## src/rtl/philv_ctrl_fsm.sv

```systemverilog
// Multi-cycle control FSM for the PhilosophyV core: sequences fetch/decode/execute/memory/writeback
// over a shared ALU, register file and unified memory port, and counts retired instructions.
module philv_ctrl_fsm #(
  parameter int unsigned N = 32
) (
  input  logic         clk_i,
  input  logic         rst_i,
  input  logic [6:0]   opcode_i,
  input  logic [2:0]   funct3_i,
  input  logic         br_eq_i,
  input  logic         br_lt_i,
  input  logic         mem_ready_i,
  output logic         controlOverride_o,
  output logic         ir_we_o,
  output logic         oldpc_we_o,
  output logic         pc_we_o,
  output logic         aluout_we_o,
  output logic         rf_we_o,
  output logic [1:0]   pc_src_o,
  output logic [1:0]   alu_a_sel_o,
  output logic [1:0]   alu_b_sel_o,
  output logic         mem_req_o,
  output logic         mem_we_o,
  output logic         mem_addr_sel_o,
  output logic [1:0]   wb_sel_o,
  output logic         halted_o,
  output logic [N-1:0] instret_o,
  output logic [3:0]   state_o
);

  typedef enum logic [3:0] {
    S_RESET   = 4'd0,
    S_FETCH   = 4'd1,
    S_DECODE  = 4'd2,
    S_EXECUTE = 4'd3,
    S_MEM     = 4'd4,
    S_WB      = 4'd5,
    S_BRTGT   = 4'd6,
    S_JUMP    = 4'd7,
    S_HALT    = 4'd8
  } state_e;

  localparam logic [6:0] OP_REG    = 7'b0110011;
  localparam logic [6:0] OP_IMM    = 7'b0010011;
  localparam logic [6:0] OP_LOAD   = 7'b0000011;
  localparam logic [6:0] OP_STORE  = 7'b0100011;
  localparam logic [6:0] OP_BRANCH = 7'b1100011;
  localparam logic [6:0] OP_JAL    = 7'b1101111;
  localparam logic [6:0] OP_JALR   = 7'b1100111;

  state_e         state_q, state_d;
  logic [N-1:0]   instret_q, instret_d;
  logic           legal_s;
  logic           retire_s;

  function automatic logic branch_taken(input logic [2:0] f3, input logic eq, input logic lt);
    case (f3)
      3'b000:  return eq;
      3'b001:  return !eq;
      3'b100:  return lt;
      3'b101:  return !lt;
      3'b110:  return lt;
      3'b111:  return !lt;
      default: return 1'b0;
    endcase
  endfunction

  assign legal_s = (opcode_i == OP_REG)   || (opcode_i == OP_IMM)    ||
                   (opcode_i == OP_LOAD)  || (opcode_i == OP_STORE)  ||
                   (opcode_i == OP_BRANCH)|| (opcode_i == OP_JAL)    ||
                   (opcode_i == OP_JALR);

  // State and retired-instruction counter registers
  always_ff @(posedge clk_i) begin
    if (rst_i) begin
      state_q   <= S_RESET;
      instret_q <= '0;
    end else begin
      state_q   <= state_d;
      instret_q <= instret_d;
    end
  end

  // Next-state logic and retirement detection
  always_comb begin
    state_d = state_q;
    case (state_q)
      S_RESET:   state_d = S_FETCH;
      S_FETCH:   state_d = mem_ready_i ? S_DECODE : S_FETCH;
      S_DECODE:  state_d = legal_s ? S_EXECUTE : S_HALT;
      S_EXECUTE: begin
        case (opcode_i)
          OP_REG, OP_IMM:    state_d = S_WB;
          OP_LOAD, OP_STORE: state_d = S_MEM;
          OP_BRANCH:         state_d = branch_taken(funct3_i, br_eq_i, br_lt_i) ? S_BRTGT : S_FETCH;
          OP_JAL, OP_JALR:   state_d = S_JUMP;
          default:           state_d = S_HALT;
        endcase
      end
      S_MEM: begin
        if (mem_ready_i) begin
          state_d = (opcode_i == OP_LOAD) ? S_WB : S_FETCH;
        end else begin
          state_d = S_MEM;
        end
      end
      S_WB, S_BRTGT, S_JUMP: state_d = S_FETCH;
      S_HALT:    state_d = S_HALT;
      default:   state_d = S_RESET;
    endcase
    // An instruction retires whenever control returns to FETCH, except the first FETCH after reset
    retire_s  = (state_q != S_RESET) && (state_q != S_FETCH) && (state_d == S_FETCH);
    instret_d = retire_s ? (instret_q + N'(1)) : instret_q;
  end

  // Output decode from current state
  always_comb begin
    controlOverride_o = 1'b0;
    ir_we_o           = 1'b0;
    oldpc_we_o        = 1'b0;
    pc_we_o           = 1'b0;
    aluout_we_o       = 1'b0;
    rf_we_o           = 1'b0;
    pc_src_o          = 2'd0;
    alu_a_sel_o       = 2'd0;
    alu_b_sel_o       = 2'd0;
    mem_req_o         = 1'b0;
    mem_we_o          = 1'b0;
    mem_addr_sel_o    = 1'b0;
    wb_sel_o          = 2'd0;
    halted_o          = 1'b0;
    case (state_q)
      S_FETCH: begin
        mem_req_o         = 1'b1;
        alu_b_sel_o       = 2'd2;
        controlOverride_o = 1'b1;
        ir_we_o           = mem_ready_i;
        oldpc_we_o        = mem_ready_i;
        pc_we_o           = mem_ready_i;
      end
      S_EXECUTE: begin
        case (opcode_i)
          OP_REG: begin
            alu_a_sel_o = 2'd2;
            aluout_we_o = 1'b1;
          end
          OP_IMM: begin
            alu_a_sel_o = 2'd2;
            alu_b_sel_o = 2'd1;
            aluout_we_o = 1'b1;
          end
          OP_LOAD, OP_STORE, OP_JALR: begin
            alu_a_sel_o       = 2'd2;
            alu_b_sel_o       = 2'd1;
            controlOverride_o = 1'b1;
            aluout_we_o       = 1'b1;
          end
          OP_BRANCH: alu_a_sel_o = 2'd2;
          OP_JAL: begin
            alu_a_sel_o       = 2'd1;
            alu_b_sel_o       = 2'd1;
            controlOverride_o = 1'b1;
            aluout_we_o       = 1'b1;
          end
          default: alu_a_sel_o = 2'd0;
        endcase
      end
      S_MEM: begin
        mem_req_o      = 1'b1;
        mem_addr_sel_o = 1'b1;
        mem_we_o       = (opcode_i == OP_STORE);
      end
      S_WB: begin
        rf_we_o  = 1'b1;
        wb_sel_o = (opcode_i == OP_LOAD) ? 2'd1 : 2'd0;
      end
      S_BRTGT: begin
        alu_a_sel_o       = 2'd1;
        alu_b_sel_o       = 2'd1;
        controlOverride_o = 1'b1;
        pc_we_o           = 1'b1;
      end
      // The link value is the PC, which already holds OLDPC+4 from FETCH
      S_JUMP: begin
        rf_we_o  = 1'b1;
        wb_sel_o = 2'd2;
        pc_we_o  = 1'b1;
        pc_src_o = (opcode_i == OP_JAL) ? 2'd1 : 2'd2;
      end
      S_HALT:  halted_o = 1'b1;
      default: halted_o = 1'b0;
    endcase
  end

  assign instret_o = instret_q;
  assign state_o   = state_q;

endmodule

```

## config.mk

```make
export PLATFORM = ihp-sg13g2
export DESIGN_NAME = philv_ctrl_fsm
export DESIGN_NICKNAME = d
export VERILOG_FILES = /design/src/rtl/philv_ctrl_fsm.sv
export SDC_FILE = /design/constraint.sdc
export NUM_CORES = 1
export LEC_CHECK = 0
export BUFFER_PORTS_ARGS = -buffer_cell sg13g2_buf_2
export CAP_MARGIN = 20
export CORE_UTILIZATION = 40
export DETAILED_ROUTE_END_ITERATION = 10
export PLACE_DENSITY = 0.75
export SLEW_MARGIN = 20
export SYNTH_ARGS = -nofsm -noshare
export SYNTH_HDL_FRONTEND = slang
export SYNTH_SLANG_ARGS = --single-unit
```

## constraint.sdc

```tcl
create_clock -name clk_i -period 1.5 [get_ports clk_i]
set_input_delay 0.15 -clock clk_i [delete_from_list [all_inputs] [get_ports clk_i]]
set_output_delay 0.15 -clock clk_i [all_outputs]
set_load 0.005 [all_outputs]
```

; Word-level counts from Yosys, hierarchy flattened
; Index checks and enable logic that the tools add are counted.
; Widths: inputs -> output; s select.
[totals]
ff_bits = 36
inputBits = 15
output_inout_bits = 54
elab_cells = 81
[op_classes]
addsub = 1
n_eq_ne = 22
mux = 29
reduce_logical = 27
[op_table]
columns = cell, count
row1 = $add 32x1->32 const B, 1
row2 = $pmux 4 s6, 1
row3 = $eq 7x7->1 const B, 3
row4 = $reduce_or 2->1, 9
row5 = $eq 4x3->1 const B, 4
row6 = $pmux 4 s4, 1
row7 = $eq 7x6->1 const B, 2
row8 = $mux 1, 13
row9 = $eq 3x3->1 const B, 4
row10 = $pmux 2 s2, 3
row11 = $reduce_or 6->1, 2
row12 = $mux 3, 3
row13 = $eq 4x1->1 const B, 2
row14 = $eq 4x2->1 const B, 2
row15 = $reduce_or 4->1, 2
row16 = $eq 7x2->1 const B, 1
row17 = $eq 7x5->1 const B, 1
row18 = $logic_or 1x1->1, 6
row19 = $mux 2, 3
row20 = $pmux 2 s3, 1
row21 = $reduce_or 5->1, 1
row22 = $eq 4x4->1 const B, 1
row23 = $logic_not 4->1, 1
row24 = $mux 4, 1
row25 = 8 further kinds, 11

; Depth between registers and ports, before layout
; Gate-level depths: netlist of the first run.
[logic_depth]
word_depth = 11
depth_mapped = 11
ltp_nobuf = 7

; Least setup slack after synthesis of the first run
; OpenSTA, ideal clock, no wires.
[synth_path]
path_kind = register -> register
from = register instret_q[7] (netlist: instret_o[7])
to = register instret_q[30] (netlist: instret_o[30])
setup_ns = 0.122
arrival_ns = 1.279
required_ns = 1.378
path_slack_ns = 0.099
path_stages_with_launch = 9
path_buffers = 1
synth_period_minus_slack_ns = 1.401
cell_sequence = dfrbpq_1 -> and4_1 -> and4_1 -> nand4_1 -> nor4_2 -> nand3_1 -> buf_4 -> nor4_2 -> mux2_1
[synth_via]
elab_chain_len = 1
[synth_lines]
columns = element, line
row1 = from (decl), 52  ; logic [N-1:0] instret_q, instret_d;
row2 = from (signal assigned), 80  ; instret_q <= instret_d;
row3 = $add 32x1->32, 113  ; instret_d = retire_s ? (instret_q + N'(1)) : instret_q;
; No other way between the ends.
; A chain may end at the register's enable or synchronous reset.

; Worst setup path after layout of the first run
[layout_path]
from = register instret_q[5] (netlist: instret_o[5])
to = register instret_q[28] (netlist: instret_o[28])
; Same word-level chain as after synthesis.

==> results of run 1 <==
[registers in the layout (all words and copies together) (netlist names)]
register   cells
instret_o     32
state_o        4
[final cells by class]
type | count | area, µm²
sequential | 36 | 1770
multi-input combinational | 208 | 2200
inverter | 18 | 98.0
timing repair buffer | 133 | 1190
tie | 36 | 261
clock inverter | 4 | 21.8
fill | 592 | 4370
clock buffer | 9 | 131
[synthesized netlist by cell type (all sizes together)]
library cell / number / area [µm²]
buf: 15 / 180
nand3b: 3 / 38.1
a221oi: 4 / 58.1
tiehi: 1 / 7.26
nor2: 31 / 236
or3: 14 / 183
nand2: 18 / 131
a21o: 4 / 52.6
nor4: 7 / 131
nand2b: 5 / 45.4
a21oi: 26 / 236
nor3: 6 / 61.7
xnor2: 6 / 87.1
inv: 18 / 98.0
and4: 5 / 72.6
nand4: 15 / 163
nand3: 12 / 109
xor2: 8 / 116
and3: 4 / 50.8
and2: 10 / 94.3
nor2b: 7 / 63.5
or2: 3 / 27.2
dfrbpq: 36 / 1760
mux2: 2 / 36.3
o21ai: 18 / 163
[repair_timing]
item,in CTS,in global routing
setup buffers,4,20
resized for setup,2,21
gates cloned,0,0
pin swaps,9,19
endpoints found under the setup margin,10,31
[final timing paths]
path,from,to,slack (ps),cells past startpoint
max,instret_o[5],instret_o[28],-80,9
min,rst_i,instret_o[28],90,2
max reg2reg,instret_o[5],instret_o[28],-80,9
min reg2reg,instret_o[24],instret_o[24],350,2
[metal layers]
metal   up-vias  track usage
Metal1     1295            -
Metal2     1053        0.169
Metal3       44        0.103
Metal4        0            0
Metal5        -            0
[cells by family (layout without fill, tap and decap cells)]
family	count (synthesis)	in the layout	share of synthesized area
buffers and inverters	33	164	0.0660
other	1	36	0.00173
xor gates and xnor gates	14	14	0.0483
DFF	36	36	0.420
AOI/OAI and AO/OA	52	52	0.121
and+or+nand+nor	140	140	0.334
muxes	2	2	0.00863
[power by group through the flow]
stage	Clock, mW	Combinational [mW]	Sequential [mW]
floorplan	0	0.0801	1.32
global placement	0	0.119	1.32
detailed placement	0	0.121	1.32
CTS	0.463	0.122	1.31
global route	0.512	0.154	1.30
finish	0.455	0.139	1.31
==> metrics.txt, run 1 <==
# TYPE chip_impl_metric gauge
chip_impl_info{name="run_status",value="finished with violations"} 1
chip_impl_info{name="violations_in_the_final_reports",value="setup timing"} 1
chip_impl_metric{name="hold_violations",unit=""} 0
chip_impl_metric{name="holdWs",unit="ps"} 90.3
chip_impl_metric{name="timing.final.crit_share",unit=""} 1.06
chip_impl_metric{name="io_buffer_count",unit=""} 68
chip_impl_metric{name="p_int",unit="mW"} 1.59
chip_impl_info{name="layout.cells.most_common",value="sg13g2_buf_2"} 1
chip_impl_metric{name="layout-area-overhead-vs-synth",unit="%"} 35.0
chip_impl_metric{name="number_of_placement_rows",unit=""} 26
chip_impl_metric{name="route.detailed.vias_per_inst",unit=""} 5.39
chip_impl_metric{name="max_freq",unit="MHz"} 632
chip_impl_metric{name="finalWorstPathRequiredPeriod",unit="ps"} 1580
chip_impl_metric{name="totalNegativeSetupSlack",unit="ps"} -312
chip_impl_metric{name="finalSetupViolations",unit=""} 7
chip_impl_metric{name="detail_route.iter0.violations",unit=""} 119
chip_impl_metric{name="route.layer.metal2.wl",unit="µm"} 5130
chip_impl_metric{name="finalInstanceArea",unit="µm²"} 5680
chip_impl_metric{name="holdBufCountCts",unit=""} 0
chip_impl_metric{name="cts_max_level",unit=""} 3
chip_impl_info{name="setup.worst_path.end_class",value="flop"} 1
chip_impl_metric{name="die-area",unit="µm²"} 18900
chip_impl_metric{name="slew-limit-headroom",unit=""} 0.852
chip_impl_info{name="layout.cells.most_common_list",value="sg13g2_buf_2, sg13g2_buf_1, sg13g2_tiehi, sg13g2_dfrbpq_1, sg13g2_nor2_1"} 1
chip_impl_metric{name="total_power",unit="mW"} 1.90
chip_impl_metric{name="cts_max_path_buffers",unit=""} 2
chip_impl_metric{name="routedWlPerCell",unit="µm"} 21.1
chip_impl_metric{name="worst-slew-pin-transition",unit="ps"} 370
chip_impl_metric{name="final_stage_net_count",unit=""} 457
chip_impl_metric{name="netlist_area",unit="µm²"} 4200
chip_impl_metric{name="fin_util",unit=""} 0.565
chip_impl_metric{name="yosysWarningCount",unit=""} 1
chip_impl_info{name="topRoutingLayerUsed",value="Metal4"} 1
chip_impl_metric{name="synth_sequential_area_ratio",unit=""} 0.420
chip_impl_info{name="unrepaired_setup_endpoints_after_global_routing",value="true"} 1
chip_impl_metric{name="final-max-slew-violation-count",unit=""} 0
chip_impl_metric{name="share_comb_of_total_power",unit=""} 0.073
chip_impl_metric{name="dr_wl_metal3",unit="µm"} 4070
chip_impl_info{name="worst_path_dominant_cell_family",value="simple AND/OR/NAND/NOR gates"} 1
chip_impl_metric{name="sw_frac_of_total",unit=""} 0.165
chip_impl_metric{name="route.detailed.drc",unit=""} 0
chip_impl_metric{name="power.switching",unit="mW"} 0.314
chip_impl_metric{name="cp_data_arrival_time",unit="ps"} 1690
chip_impl_metric{name="gr-total-overflow",unit=""} 0
chip_impl_metric{name="cts.sink_count",unit=""} 36
chip_impl_info{name="slowest_stage",value="sg13g2_dfrbpq_1"} 1
chip_impl_metric{name="syn-instance-count",unit=""} 278
chip_impl_metric{name="clock_latency",unit="ps"} 230
chip_impl_metric{name="maxCapViolations",unit=""} 0
chip_impl_info{name="worstPathCellList",value="and4_1 > and4_1 > nand4_1 > nor4_2 > nand3_1 > buf_8 > buf_1 > or3_2 > a21oi_2"} 1
chip_impl_metric{name="drt_wl_total",unit="µm"} 9390
chip_impl_metric{name="placed_cells_incl_taps",unit=""} 407
chip_impl_metric{name="cp_num_buf_inv",unit=""} 2
chip_impl_info{name="tritoncts",value="done"} 1
chip_impl_metric{name="grt_first_pass_wirelength",unit="µm"} 14600
chip_impl_metric{name="ys_seq_elements",unit=""} 36
chip_impl_metric{name="clk_transition_reported_paths",unit="ps"} 40
chip_impl_info{name="critPathMostFrequentCell",value="sg13g2_and4_1"} 1
chip_impl_metric{name="place_area",unit="µm²"} 5260
chip_impl_metric{name="ir_worst_vdd",unit="mV"} 3.16
chip_impl_metric{name="antenna_violations_before_repair",unit=""} 0
chip_impl_metric{name="power_frac_clock",unit=""} 0.239
chip_impl_metric{name="io-pin-count",unit=""} 69
chip_impl_metric{name="final-instance-count-excl-fill",unit=""} 444
chip_impl_metric{name="grt_pass1_vias",unit=""} 2416
chip_impl_metric{name="synth.avg_cell_area",unit="µm²"} 15.1
chip_impl_metric{name="critical_path.max_fanout",unit=""} 7
chip_impl_metric{name="drtAntennaViolNets",unit=""} 0
chip_impl_metric{name="power-per-cell-area",unit="nW/µm²"} 335
chip_impl_info{name="cts_root_buffer",value="sg13g2_buf_4"} 1
chip_impl_metric{name="floorplan.tapcells",unit=""} 0
chip_impl_metric{name="max_stage_delay",unit="ps"} 190
chip_impl_metric{name="wl_metal4",unit="µm"} 199
chip_impl_metric{name="finalClockSkew",unit="ps"} 5.11
chip_impl_info{name="path_class",value="flop to flop"} 1
chip_impl_metric{name="drv_fanout",unit=""} 0
chip_impl_metric{name="drive_gt1_frac",unit=""} 0.268
chip_impl_info{name="start_kind",value="flop"} 1
chip_impl_metric{name="leakagePower",unit="nW"} 295
chip_impl_metric{name="ys_types",unit=""} 34
chip_impl_metric{name="initial_utilization",unit=""} 0.418
chip_impl_metric{name="drt_first_pass_iters",unit=""} 4
chip_impl_metric{name="core_area",unit="µm²"} 10000
chip_impl_metric{name="crit_required",unit="ps"} 1610
chip_impl_metric{name="grt_start_max_net_pins",unit=""} 9
chip_impl_metric{name="grt_util_all_layers",unit=""} 0.0659
chip_impl_metric{name="seq_power_share",unit=""} 0.688
chip_impl_metric{name="fin_ws",unit="ps"} -83.2
chip_impl_info{name="hold_path.class",value="primary input to flop"} 1
chip_impl_metric{name="num_vias",unit=""} 2392
chip_impl_metric{name="chipHeight",unit="µm"} 138
chip_impl_metric{name="chipWidth",unit="µm"} 138
chip_impl_metric{name="post-dp-hpwl",unit="µm"} 7300
chip_impl_metric{name="number_of_diodes_added_for_antenna_fixing",unit=""} 0
chip_impl_metric{name="number_of_buffers_created_by_cts",unit=""} 9
chip_impl_metric{name="gp_congestion",unit=""} 0.560
chip_impl_metric{name="place_ws",unit="ps"} -83.9
(Power assumes the default switching activity.)
==> inputs of run 2 (changes only) <==
==> constraint.sdc (replaced) <==
create_clock -name clk_i -period 1.5 [get_ports clk_i]
set_input_delay 0.3 -clock clk_i [delete_from_list [all_inputs] [get_ports clk_i]]
set_output_delay 0.3 -clock clk_i [all_outputs]
set_load 0.005 [all_outputs]
==> metrics.txt, run 2 (synthesis results as in run 1) <==
# TYPE chip_impl_metric gauge
chip_impl_metric{name="timing.final.crit_share",unit=""} 1.02
chip_impl_metric{name="seqCellArea",unit="µm²"} 1770
chip_impl_metric{name="worst-slew-pin-transition",unit="ps"} 410
chip_impl_metric{name="ir_worst_vdd",unit="mV"} 3.69
chip_impl_metric{name="chipWidth",unit="µm"} 138
chip_impl_metric{name="finalSetupViolations",unit=""} 3
chip_impl_info{name="tritoncts",value="done"} 1
chip_impl_metric{name="final_stage_net_count",unit=""} 462
chip_impl_metric{name="totalNegativeSetupSlack",unit="ps"} -28.8
chip_impl_metric{name="cts.sink_count",unit=""} 36
chip_impl_metric{name="cts_max_path_buffers",unit=""} 2
chip_impl_metric{name="floorplan.tapcells",unit=""} 0
chip_impl_metric{name="initial_utilization",unit=""} 0.418
chip_impl_metric{name="route.detailed.drc",unit=""} 0
chip_impl_metric{name="grt_start_max_net_pins",unit=""} 9
chip_impl_metric{name="finalClockSkew",unit="ps"} 4.59
chip_impl_metric{name="post-dp-hpwl",unit="µm"} 7870
chip_impl_metric{name="clock_latency",unit="ps"} 220
chip_impl_metric{name="gp_congestion",unit=""} 0.559
chip_impl_metric{name="clk_transition_reported_paths",unit="ps"} 40
chip_impl_metric{name="holdBufCountCts",unit=""} 0
chip_impl_info{name="hold_path.class",value="primary input to flop"} 1
chip_impl_metric{name="slew-limit-headroom",unit=""} 0.836
chip_impl_info{name="layout.cells.most_common_list",value="sg13g2_buf_2, sg13g2_buf_1, sg13g2_tiehi, sg13g2_dfrbpq_1, sg13g2_nor2_1"} 1
chip_impl_info{name="run_status",value="finished with violations"} 1
chip_impl_info{name="violations_in_the_final_reports",value="setup timing"} 1
chip_impl_metric{name="number_of_diodes_added_for_antenna_fixing",unit=""} 0
chip_impl_metric{name="finalWorstPathRequiredPeriod",unit="ps"} 1530
chip_impl_metric{name="drtAntennaViolNets",unit=""} 0
chip_impl_metric{name="drt_wl_total",unit="µm"} 9640
chip_impl_metric{name="cp_data_arrival_time",unit="ps"} 1630
chip_impl_metric{name="num_vias",unit=""} 2462
chip_impl_metric{name="maxCapViolations",unit=""} 0
chip_impl_metric{name="chipHeight",unit="µm"} 138
chip_impl_metric{name="antenna_violations_before_repair",unit=""} 0
chip_impl_metric{name="number_of_buffers_created_by_cts",unit=""} 9
chip_impl_metric{name="drt_first_pass_iters",unit=""} 5
chip_impl_info{name="layout.cells.most_common",value="sg13g2_buf_2"} 1
chip_impl_metric{name="leakagePower",unit="nW"} 296
chip_impl_metric{name="io-pin-count",unit=""} 69
chip_impl_info{name="setup.worst_path.end_class",value="flop"} 1
chip_impl_metric{name="critical_path.max_fanout",unit=""} 7
chip_impl_metric{name="max_reg_flops",unit=""} 32
chip_impl_metric{name="number_of_placement_rows",unit=""} 26
chip_impl_metric{name="gr-total-overflow",unit=""} 0
chip_impl_metric{name="detail_route.iter0.violations",unit=""} 167
chip_impl_metric{name="power-per-cell-area",unit="nW/µm²"} 334
chip_impl_metric{name="fin_util",unit=""} 0.565
chip_impl_info{name="cts_root_buffer",value="sg13g2_buf_4"} 1
chip_impl_metric{name="route.detailed.vias_per_inst",unit=""} 5.48
chip_impl_metric{name="drive_gt1_frac",unit=""} 0.263
chip_impl_metric{name="layout-area-overhead-vs-synth",unit="%"} 35.0
chip_impl_metric{name="grt_pass1_vias",unit=""} 2488
chip_impl_metric{name="die-area",unit="µm²"} 18900
chip_impl_metric{name="hold_violations",unit=""} 0
chip_impl_metric{name="cts_max_level",unit=""} 3
chip_impl_metric{name="crit_required",unit="ps"} 1600
chip_impl_info{name="unrepaired_setup_endpoints_after_global_routing",value="true"} 1
chip_impl_metric{name="routedWlPerCell",unit="µm"} 21.5
chip_impl_metric{name="filler_cell_count",unit=""} 586
chip_impl_metric{name="max_freq",unit="MHz"} 655
chip_impl_metric{name="core_area",unit="µm²"} 10000
chip_impl_metric{name="area_of_the_multi_input_gates",unit="µm²"} 2190
chip_impl_metric{name="io_buffer_count",unit=""} 68
chip_impl_info{name="start_kind",value="flop"} 1
chip_impl_metric{name="fin_ws",unit="ps"} -26.8
chip_impl_metric{name="drv_fanout",unit=""} 0
chip_impl_info{name="path_class",value="flop to flop"} 1
chip_impl_metric{name="final-max-slew-violation-count",unit=""} 0
chip_impl_metric{name="grt_first_pass_wirelength",unit="µm"} 15400
chip_impl_metric{name="grt_util_all_layers",unit=""} 0.0706
-- run 2: final cells by class --
type	count	share of cell area
clock buffers	9	0.0230
clock inverters	4	0.00384
inverters	18	0.0173
multi-input cells	208	0.386
flip-flops and latches	36	0.312
tie cells	36	0.0460
repair buffers	138	0.213
-- run 2: worst max-delay path, stage by stage, from the launching register on --
cell,delay [ps]
sg13g2_dfrbpq_1,200
sg13g2_and4_1,180
sg13g2_and4_1,180
sg13g2_nand4_1,140
sg13g2_nor4_2,130
sg13g2_nand3_1,110
sg13g2_buf_4,120
sg13g2_nor4_2,160
sg13g2_mux2_1,190
-- run 2: report_power, final --
part	total [mW]	internal (mW)	switching [mW]
Clock	0.456	0.228	0.228
Sequential	1.31	1.30	0.00409
Combinational	0.136	0.0538	0.0818
Total	1.90	1.58	0.314
-- run 2: path summary, 6_finish.rpt --
path,startpoint,to,slack [ps],cells after the start
worst max register to register,instret_o[2],instret_o[30],-30,8
worst min-delay path,rst_i,instret_o[30],330,3
worst max-delay path,instret_o[2],instret_o[30],-30,8
worst min register to register,instret_o[22],instret_o[22],340,2
-- run 2: routing by layer --
layer | wire (µm) | share of wire | vias up | global-route usage
Metal3 | 4040 | 0.42 | 61 | 0.101
Metal2 | 5200 | 0.54 | 1097 | 0.191
Metal5 | 0 | 0 | - | 0
Metal1 | - | - | 1304 | -
Metal4 | 395 | 0.041 | 0 | 0.00268
-- run 2: stage by stage --
step	setup slack, ps	total power [mW]	cells	hold WS [ps]	instance area, µm²
final	-26.8	1.90	449	334	5680
after CTS	-28.0	1.90	441	326	5560
after floorplan	79.0	1.40	313	304	4460
after detailed placement	-95.9	1.45	426	335	5390
after global routing	-170	1.98	449	324	5680
after global placement	-77.6	1.45	426	320	5390
-- run 2: what timing repair did --
action                                  CTS  global route
resized for setup                         1            16
pin swaps                                 6            12
setup buffers                             2             9
endpoints found under the setup margin    6            27
gates cloned                              0             0
